[src/rtl/text_scroller_if.sv]
// rtl/text_scroller_if.sv - video timing, scroll control and glyph ROM bundle for text_scroller
interface text_scroller_if;
  logic [9:0] hpos;
  logic [9:0] vpos;
  logic       display_on;
  logic       frame_tick;
  logic       scroll_en;
  logic [1:0] speed;
  logic [7:0] char_code;
  logic [2:0] glyph_row;
  logic [2:0] glyph_col;
  logic       rom_pixel;
  logic       pixel_out;

  // The scroller consumes timing/control and the ROM pixel, and produces ROM address and pixel.
  modport slave (
    input  hpos, vpos, display_on, frame_tick, scroll_en, speed, rom_pixel,
    output char_code, glyph_row, glyph_col, pixel_out
  );

  // The video/ROM side drives timing/control and the ROM pixel.
  modport master (
    output hpos, vpos, display_on, frame_tick, scroll_en, speed, rom_pixel,
    input  char_code, glyph_row, glyph_col, pixel_out
  );
endinterface

[src/rtl/text_scroller.sv]
// rtl/text_scroller.sv - horizontally scrolling single-line text band with 2-stage pixel pipeline
module text_scroller #(
  parameter int SCALE_LOG2 = 2,
  parameter int TEXT_Y     = 200
) (
  input logic           clk,
  input logic           rst_n,
  text_scroller_if.slave bus
);

  localparam int BAND_H     = 8 << SCALE_LOG2;
  localparam int MSG_PERIOD = 90;

  // Message text, one ASCII byte per cell; indices outside 0..14 cannot occur.
  function automatic logic [7:0] msg_char(input logic [3:0] idx);
    logic [7:0] c;
    case (idx)
      4'd0:    c = 8'h44;
      4'd1:    c = 8'h72;
      4'd2:    c = 8'h69;
      4'd3:    c = 8'h76;
      4'd4:    c = 8'h69;
      4'd5:    c = 8'h6E;
      4'd6:    c = 8'h67;
      4'd7:    c = 8'h20;
      4'd8:    c = 8'h49;
      4'd9:    c = 8'h54;
      4'd10:   c = 8'h20;
      4'd11:   c = 8'h32;
      4'd12:   c = 8'h30;
      4'd13:   c = 8'h32;
      4'd14:   c = 8'h35;
      default: c = 8'h20;
    endcase
    return c;
  endfunction

  logic [6:0] scroll_off_q, scroll_off_d;
  logic [1:0] fcnt_q, fcnt_d;

  // Scroll state next-value: step when the frame counter has reached (or passed) the speed setting.
  always_comb begin
    scroll_off_d = scroll_off_q;
    fcnt_d       = fcnt_q;
    if (bus.frame_tick && bus.scroll_en) begin
      if (fcnt_q >= bus.speed) begin
        fcnt_d       = 2'd0;
        scroll_off_d = (scroll_off_q == 7'(MSG_PERIOD - 1)) ? 7'd0 : scroll_off_q + 7'd1;
      end else begin
        fcnt_d = fcnt_q + 2'd1;
      end
    end
  end

  // Scroll state registers.
  always_ff @(posedge clk or negedge rst_n) begin
    if (!rst_n) begin
      scroll_off_q <= 7'd0;
      fcnt_q       <= 2'd0;
    end else begin
      scroll_off_q <= scroll_off_d;
      fcnt_q       <= fcnt_d;
    end
  end

  // Position decode. Widened to 11 bits so the column sum and band bounds never truncate.
  logic [10:0] vpos_ext;
  logic [10:0] v_rel;
  logic [10:0] col_sum;
  logic        in_band;
  logic [2:0]  fy;
  logic [6:0]  fx;
  logic [3:0]  char_idx;
  logic [2:0]  cell_col;
  logic        blank;

  assign vpos_ext = {1'b0, bus.vpos};
  assign in_band  = (vpos_ext >= 11'(TEXT_Y)) && (vpos_ext < 11'(TEXT_Y + BAND_H));
  assign v_rel    = vpos_ext - 11'(TEXT_Y);
  assign fy       = 3'(v_rel >> SCALE_LOG2);
  assign col_sum  = 11'(bus.hpos >> SCALE_LOG2) + {4'd0, scroll_off_q};
  assign fx       = 7'(col_sum % 11'(MSG_PERIOD));
  assign char_idx = 4'(fx / 7'd6);
  assign cell_col = 3'(fx % 7'd6);
  assign blank    = !in_band || (fy == 3'd7) || (cell_col == 3'd5);

  logic [7:0] char_code_q;
  logic [2:0] glyph_row_q;
  logic [2:0] glyph_col_q;
  logic       blank_q;
  logic       disp_q;
  logic       pixel_q;

  // Stage 1: register the ROM address plus the blank/visible flags that travel with it.
  always_ff @(posedge clk or negedge rst_n) begin
    if (!rst_n) begin
      char_code_q <= 8'h20;
      glyph_row_q <= 3'd0;
      glyph_col_q <= 3'd0;
      blank_q     <= 1'b0;
      disp_q      <= 1'b0;
    end else begin
      char_code_q <= blank ? 8'h20 : msg_char(char_idx);
      glyph_row_q <= blank ? 3'd0 : fy;
      glyph_col_q <= blank ? 3'd0 : cell_col;
      blank_q     <= blank;
      disp_q      <= bus.display_on;
    end
  end

  // Stage 2: gate the combinational ROM pixel with the delayed flags.
  always_ff @(posedge clk or negedge rst_n) begin
    if (!rst_n) begin
      pixel_q <= 1'b0;
    end else begin
      pixel_q <= bus.rom_pixel && !blank_q && disp_q;
    end
  end

  assign bus.char_code = char_code_q;
  assign bus.glyph_row = glyph_row_q;
  assign bus.glyph_col = glyph_col_q;
  assign bus.pixel_out = pixel_q;

endmodule

[src/flat_wrapper.sv]
// flat-port wrapper written by rule: the top's interface ports become plain ports
module text_scroller_flat 
#(
  parameter int SCALE_LOG2 = 2,
  parameter int TEXT_Y     = 200
)
  (clk, rst_n, bus_hpos, bus_vpos, bus_display_on, bus_frame_tick, bus_scroll_en, bus_speed, bus_rom_pixel, bus_char_code, bus_glyph_row, bus_glyph_col, bus_pixel_out);
  text_scroller_if bus_i ();
  input logic clk;
  input logic rst_n;
  input wire logic [$bits(bus_i.hpos)-1:0] bus_hpos;
  input wire logic [$bits(bus_i.vpos)-1:0] bus_vpos;
  input wire logic [$bits(bus_i.display_on)-1:0] bus_display_on;
  input wire logic [$bits(bus_i.frame_tick)-1:0] bus_frame_tick;
  input wire logic [$bits(bus_i.scroll_en)-1:0] bus_scroll_en;
  input wire logic [$bits(bus_i.speed)-1:0] bus_speed;
  input wire logic [$bits(bus_i.rom_pixel)-1:0] bus_rom_pixel;
  output wire logic [$bits(bus_i.char_code)-1:0] bus_char_code;
  output wire logic [$bits(bus_i.glyph_row)-1:0] bus_glyph_row;
  output wire logic [$bits(bus_i.glyph_col)-1:0] bus_glyph_col;
  output wire logic [$bits(bus_i.pixel_out)-1:0] bus_pixel_out;
  assign bus_i.hpos = bus_hpos;
  assign bus_i.vpos = bus_vpos;
  assign bus_i.display_on = bus_display_on;
  assign bus_i.frame_tick = bus_frame_tick;
  assign bus_i.scroll_en = bus_scroll_en;
  assign bus_i.speed = bus_speed;
  assign bus_i.rom_pixel = bus_rom_pixel;
  assign bus_char_code = bus_i.char_code;
  assign bus_glyph_row = bus_i.glyph_row;
  assign bus_glyph_col = bus_i.glyph_col;
  assign bus_pixel_out = bus_i.pixel_out;
  text_scroller #(.SCALE_LOG2(SCALE_LOG2), .TEXT_Y(TEXT_Y)) u_core (.clk(clk), .rst_n(rst_n), .bus(bus_i));
endmodule
[config.mk]
export PLATFORM = ihp-sg13g2
export DESIGN_NAME = text_scroller_flat
export DESIGN_NICKNAME = d
export VERILOG_FILES = /design/src/rtl/text_scroller_if.sv /design/src/rtl/text_scroller.sv /design/src/flat_wrapper.sv
export SDC_FILE = /design/constraint.sdc
export NUM_CORES = 1
export LEC_CHECK = 0
export BUFFER_PORTS_ARGS = -buffer_cell sg13g2_buf_2
export CAP_MARGIN = 10
export CORE_MARGIN = 22
export CORE_UTILIZATION = 25
export CTS_CLUSTER_DIAMETER = 100
export DETAILED_ROUTE_END_ITERATION = 10
export GPL_TIMING_DRIVEN = 0
export HOLD_SLACK_MARGIN = 0.12
export SYNTH_ARGS = -nofsm -noshare
export SYNTH_HDL_FRONTEND = slang
export SYNTH_SLANG_ARGS = --single-unit
[constraint.sdc]
create_clock -name clk -period 9.4 [get_ports clk]
set_input_delay 1.41 -clock clk [delete_from_list [all_inputs] [get_ports clk]]
set_output_delay 1.41 -clock clk [all_outputs]
set_load 0.03 [all_outputs]
== Yosys cells after proc, flatten, opt, wreduce, memory -nomap -nowiden ==
Memories as Yosys holds them, arrays and structs flattened.
Index checks and enable logic that the tools add are counted.

* Mux-type cells: 5
* Add/subtract/negate cells: 4
* Eq/ne operators: 3
* $lt $le $gt $ge: 3
* Div/mod/pow operators: 3
* Reductions and logical operators: 9

{| class="wikitable"
|+ Operators by type and width
! cell !! count
|-
| 11-bit by 7-bit modulo with 11-bit output, second input constant || 1
|-
| 10-bit by 8-bit greater-or-equal comparator with 1-bit output, second input constant || 1
|-
| 10-bit by 8-bit < comparator with 1-bit output, second input constant || 1
|-
| 8-bit by 7-bit adder with 9-bit output || 1
|-
| 8-bit two-way mux || 1
|-
| 7-bit by 1-bit adder with 7-bit output, second input constant || 1
|-
| 7-bit by 3-bit divider with 7-bit output, second input constant || 1
|-
| 7-bit == test, second input constant || 1
|-
| 7-bit by 3-bit modulo with 7-bit output, second input constant || 1
|-
| 7-bit two-way mux || 1
|-
| 3-bit == test, second input constant || 2
|-
| 3-bit two-way mux || 2
|-
| 5-bit by 4-bit subtractor with 5-bit output, second input constant || 1
|-
| 1-bit logical AND || 4
|-
| 2-bit by 1-bit adder with 2-bit output, second input constant || 1
|-
| 2-bit greater-or-equal comparator || 1
|-
| 1-bit logical NOT || 2
|-
| 1-bit logical OR || 2
|-
| 2-bit two-way mux || 1
|-
| 2-bit AND reduction || 1
|}

* Register bits: 26
* ROM bits: 112
* Word-level logic and storage cells: 36
* Memories kept: 1
* Input bits: 28
* Output and inout bits: 15

{| class="wikitable"
|+ Memory list
! memory !! depth !! bits a word !! read ports !! clocked after Yosys merged registers in !! write ports !! line !! RTL
|-
| (no name shown) || 16 || 7 || 1 || 0 || 0 || text_scroller.sv:17 || <nowiki>case (idx)</nowiki>
|}

== Longest topological paths before layout ==
* Depth after elaboration: 6
* Gate-level depth with buffers: 23
* Depth with buffers taken out: 15

== Least setup slack after synthesis ==
No wires, ideal clock.

* Kind: in2reg
* Start point: input bus_hpos[2]
* End point: register u_core.char_code_q[0], in the netlist u_core.bus.char_code[0]
* Data arrival time: 3.826 ns
* Path slack: 5.440 ns
* Stages on the path: 20
* Path buffers: 6
* Library setup time: 0.134 ns
* Data required time: 9.266 ns
* Cell sequence: buf_4 -> a21o_1 -> a221oi_1 -> buf_2 -> o21ai_1 -> buf_4 -> and2_1 -> a221oi_1 -> a22oi_1 -> buf_4 -> a21o_1 -> a221oi_1 -> o21ai_1 -> xnor2_1 -> buf_2 -> nor2_1 -> a221oi_1 -> nor3_2 -> buf_8 -> nor4_2

* Cells in the longest elaborated chain, start to end: 6
* Elaborated cells on any way between the ends: 8
* Classes of those cells: add/sub (1); div (3); eq/ne (1); mux (1); reduce/logical (1); memory (1)

{| class="wikitable"
|+ RTL lines
! what !! line !! RTL
|-
| from (decl) || flat_wrapper.sv:11 || <nowiki>input wire logic [$bits(bus_i.hpos)-1:0] bus_hpos;</nowiki>
|-
| 8-bit by 7-bit adder with 9-bit output (*) || text_scroller.sv:81 || <nowiki>assign col_sum = 11'(bus.hpos >> SCALE_LOG2) + {4'd0, scroll_off_q};</nowiki>
|-
| 11-bit by 7-bit modulo with 11-bit output (*) || text_scroller.sv:82 || <nowiki>assign fx = 7'(col_sum % 11'(MSG_PERIOD));</nowiki>
|-
| parallel branches: the longest is 3 deep, another holds 7-bit by 3-bit divider with 7-bit output || -- ||
|-
| 8-bit two-way mux (*) || text_scroller.sv:103 || <nowiki>char_code_q <= blank ? 8'h20 : msg_char(char_idx);</nowiki>
|-
| to (signal assigned) || text_scroller.sv:103 ||
|-
| to (decl) || text_scroller.sv:87 || <nowiki>logic [7:0] char_code_q;</nowiki>
|}

Mark *: on every way between the ends.
A chain may end at the register's enable or synchronous reset.

== Final worst setup path ==
* Start point: input bus_hpos[4]
* End point: register u_core.glyph_row_q[2], in the netlist u_core.bus.glyph_row[2]

* Cells in the longest elaborated chain, start to end: 6

{| class="wikitable"
|+ RTL lines
! what !! line !! RTL
|-
| 8-bit by 7-bit adder with 9-bit output || text_scroller.sv:81 ||
|-
| 11-bit by 7-bit modulo with 11-bit output || text_scroller.sv:82 ||
|-
| 7-bit by 3-bit modulo with 7-bit output || text_scroller.sv:84 || <nowiki>assign cell_col = 3'(fx % 7'd6);</nowiki>
|-
| 3-bit == test || text_scroller.sv:85 || <nowiki>assign blank = !in_band || (fy == 3'd7) || (cell_col == 3'd5);</nowiki>
|-
| 1-bit logical OR || text_scroller.sv:85 ||
|-
| 3-bit two-way mux || text_scroller.sv:104 || <nowiki>glyph_row_q <= blank ? 3'd0 : fy;</nowiki>
|-
| to (signal assigned) || text_scroller.sv:104 ||
|-
| to (decl) || text_scroller.sv:88 || <nowiki>logic [2:0] glyph_row_q;</nowiki>
|}

Every way passes these cells.

==> impl_metrics.env <==
export IMPL_ys_warn_count=1
export IMPL_die_w_um=192
export IMPL_status="finished clean"
export IMPL_hold_viol=0
export IMPL_netlist_area_um2=5440
export IMPL_tap_cells=0
export IMPL_ant_nets=0
export IMPL_drc_errors=0
export IMPL_skew_ns=0.00181
export IMPL_holdWs_ns=0.274
export IMPL_syn_inst=449
export IMPL_layout_drive_gt1_share_pct=12.9
export IMPL_slowest_delay_ns=0.28
export IMPL_period_share_pct=50.8
export IMPL_cts_resized=0
export IMPL_die_area_um2=36700
export IMPL_setup_violations_final=0
export IMPL_cp_common_cell="buf_1"
export IMPL_dp_hpwl_um=10100
export IMPL_min_period_ns=4.78
export IMPL_relSlewSlack_pct=83.5
export IMPL_cts_tree="done"
export IMPL_gp_congestion=0.504
export IMPL_rows=38
export IMPL_fin_area_um2=6090
export IMPL_tightest_slew_ns=0.413
export IMPL_grt_pass1_wl_um=20300
export IMPL_reg2reg_depth=23
export IMPL_drt_pass1_iter_count=4
export IMPL_grt_overflow_total=0
export IMPL_critPathCapture="u_core.bus.glyph_row[2]"
export IMPL_end_kind="register"
export IMPL_netlist_top_cells_area="dfrbpq_1 (23%), o21ai_1 (8.0%), a21oi_1 (5.3%)"
export IMPL_startpoint="bus_hpos[4]"
export IMPL_core_area_um2=21200
export IMPL_antenna_found_initial=0
export IMPL_wirelength_um=12200
export IMPL_critPathArrivalTime_ns=4.78
export IMPL_htreeDepth=2
export IMPL_critical_path_required_ns=9.40
export IMPL_rsz0062_at_grt="no"
export IMPL_reg2reg_from="u_core.scroll_off_q[4]"
export IMPL_fmax_mhz=209
export IMPL_hp_class="reg2reg"
export IMPL_synth_top_area_share_pct=22.5
export IMPL_ys_seq_area_share_pct=22.5
export IMPL_hold_buffers=0
export IMPL_ioPinCount=43
export IMPL_yosysTopAreaCell="dfrbpq_1"
export IMPL_routed_via_density=6.63
export IMPL_critical_path_slowest_cell="xnor2_1"
export IMPL_syn_avg_cell_area_um2=12.1
export IMPL_r2r_slack_ns=5.71
export IMPL_crit_chain="buf_2, buf_4, buf_1, nor3_1, nor3_1, nor4_1, o21ai_1, a22oi_1, buf_2, buf_4, buf_1, o21ai_1, a21o_1, nand2_2, o21ai_1, xnor2_1, buf_2, buf_1, nor2_1, a221oi_1, nor3_2, buf_8, buf_1, nor3_1"
export IMPL_fanout_violations=0
export IMPL_wl_per_cell_um=23.4
export IMPL_crit_fanout=8
export IMPL_cts_setup_buffers=0
export IMPL_route_vias_total=3450
export IMPL_ys_ff_latch=25
export IMPL_fin_tns_setup_ns=0
export IMPL_portBuffers=33
export IMPL_drv_cap=0
export IMPL_cts_buffer_depth=2
export IMPL_grt_pass1_vias=3446
export IMPL_dpl_cell_area_um2=5960
export IMPL_cts_clk_slew_worst_paths_ns=0.03
export IMPL_area_growth_pct=12.0
export IMPL_clkLatencyLatePin_ns=0.14
export IMPL_final_nets=547
export IMPL_track_usage_pct=4.50
export IMPL_root_buffer="buf_8"
export IMPL_syn_nets=477
export IMPL_drtIter0Drc=259
export IMPL_start_util_pct=25.7
export IMPL_die_y_um=192
export IMPL_grt_start_max_net_pins=9
export IMPL_path_class="in2reg"
export IMPL_drv_slew=0
export IMPL_cts_buffers=5
export IMPL_reg2reg_to="u_core.bus.glyph_row[2]"
export IMPL_start_kind="primary input"
export IMPL_synth_distinct_cells=36
export IMPL_clock_sinks=25
export IMPL_antenna_cells=0
==> area by class of cell <==
cell class                 instances  area, um2
inverter                          19        103
clock inverter                     3       16.3
multi-input combinational        360       3670
clock buffer                       5        118
tie                                1       7.26
buffer                            44        435
timing repair buffer              63        517
sequential                        25       1220
fill                            1472      15100
==> critical path, delay by kind of cell <==
family                    cells  cell delay, ns
buffers and inverters        10            1.20
AOI/OAI and AO/OA             6            0.98
and+or+nand+nor               7            0.90
xor gates and xnor gates      1            0.28
==> synthesized netlist by cell type <==
master,instances
mux2_1,7
nand4_1,6
a22oi_1,14
or3_1,1
buf_2,10
nor3_2,1
a21oi_2,2
inv_1,19
nor4_1,4
buf_4,9
and3_1,10
xor2_1,9
nand3_1,25
a21oi_1,32
nor4_2,1
buf_1,23
dfrbpq_1,25
nand2_2,1
or4_1,4
o21ai_1,48
nand2_1,35
nor2_2,2
a221oi_1,16
and3_2,1
nand3b_1,4
or2_1,8
and2_1,16
nor2_1,38
nand2b_1,10
tielo,1
a21o_1,16
xnor2_1,18
buf_8,2
nor3_1,24
and4_1,4
nor2b_1,3
==> through the flow <==
step,worst slack [ns],std cells,utilization (%)
2_1_floorplan,5.44,449,-
3_3_place_gp,4.99,482,27.1
3_5_place_dp,4.52,512,28.2
4_1_cts,4.66,520,28.8
5_1_grt,4.29,520,28.8
6_report,4.62,520,28.8
==> cells by family (layout without fill, tap and decap cells) <==
kind of cell	after synthesis	after routing	share of synthesized area, %
compound gates	128	128	24.7
xor+xnor	27	27	7.20
buf+inv	63	134	9.90
flops	25	25	22.5
mux	7	7	2.33
other cells	1	1	0.133
simple gates	198	198	33.2
==> layout by cell type (no fill, tap or decap), types with 3 or more instances in the layout <==
cell type,n
nor4_1,4
mux2_1,7
nor3_1,24
or2_1,8
nand2_1,35
dfrbpq_1,25
xnor2_1,18
o21ai_1,48
and4_1,4
buf_2,43
a21o_1,16
buf_8,7
nand2b_1,10
and2_1,16
a22oi_1,14
or4_1,4
inv_1,22
xor2_1,9
nand3_1,25
buf_1,53
nor2b_1,3
a21oi_1,32
and3_1,10
a221oi_1,16
buf_4,9
nand3b_1,4
nand4_1,6
nor2_1,38
==> registers in the layout, summed over array words and instances (netlist names) <==
name,count
u_core.bus.glyph_col,3
u_core.blank_q,1
u_core.scroll_off_q,7
u_core.disp_q,1
u_core.bus.glyph_row,3
u_core.bus.pixel_out,1
u_core.bus.char_code,7
u_core.fcnt_q,2
==> per-layer routing <==
layer   vias up  track usage [%]  routed length, um
Metal5        -                0                  0
Metal4        0            0.233                583
Metal3      143             6.82               5260
Metal2     1555             11.5               6340
Metal1     1752                -                  -
==> worst min path at each step <==
| stage | startpoint | endpoint | slack [ns] | cells past startpoint |
|---|---|---|---|---|
| 6_report | u_core.disp_q | u_core.bus.pixel_out | 0.27 | 1 |
| 3_5_place_dp | u_core.disp_q | u_core.bus.pixel_out | 0.27 | 1 |
| 2_1_floorplan | u_core.disp_q | u_core.bus.pixel_out | 0.26 | 1 |
| 5_1_grt | u_core.disp_q | u_core.bus.pixel_out | 0.29 | 1 |
| 4_1_cts | u_core.disp_q | u_core.bus.pixel_out | 0.28 | 1 |
| 3_3_place_gp | u_core.disp_q | u_core.bus.pixel_out | 0.27 | 1 |
Power is not shown: default switching activity piles up to over one toggle a cycle in this logic, so the estimate is an artifact.
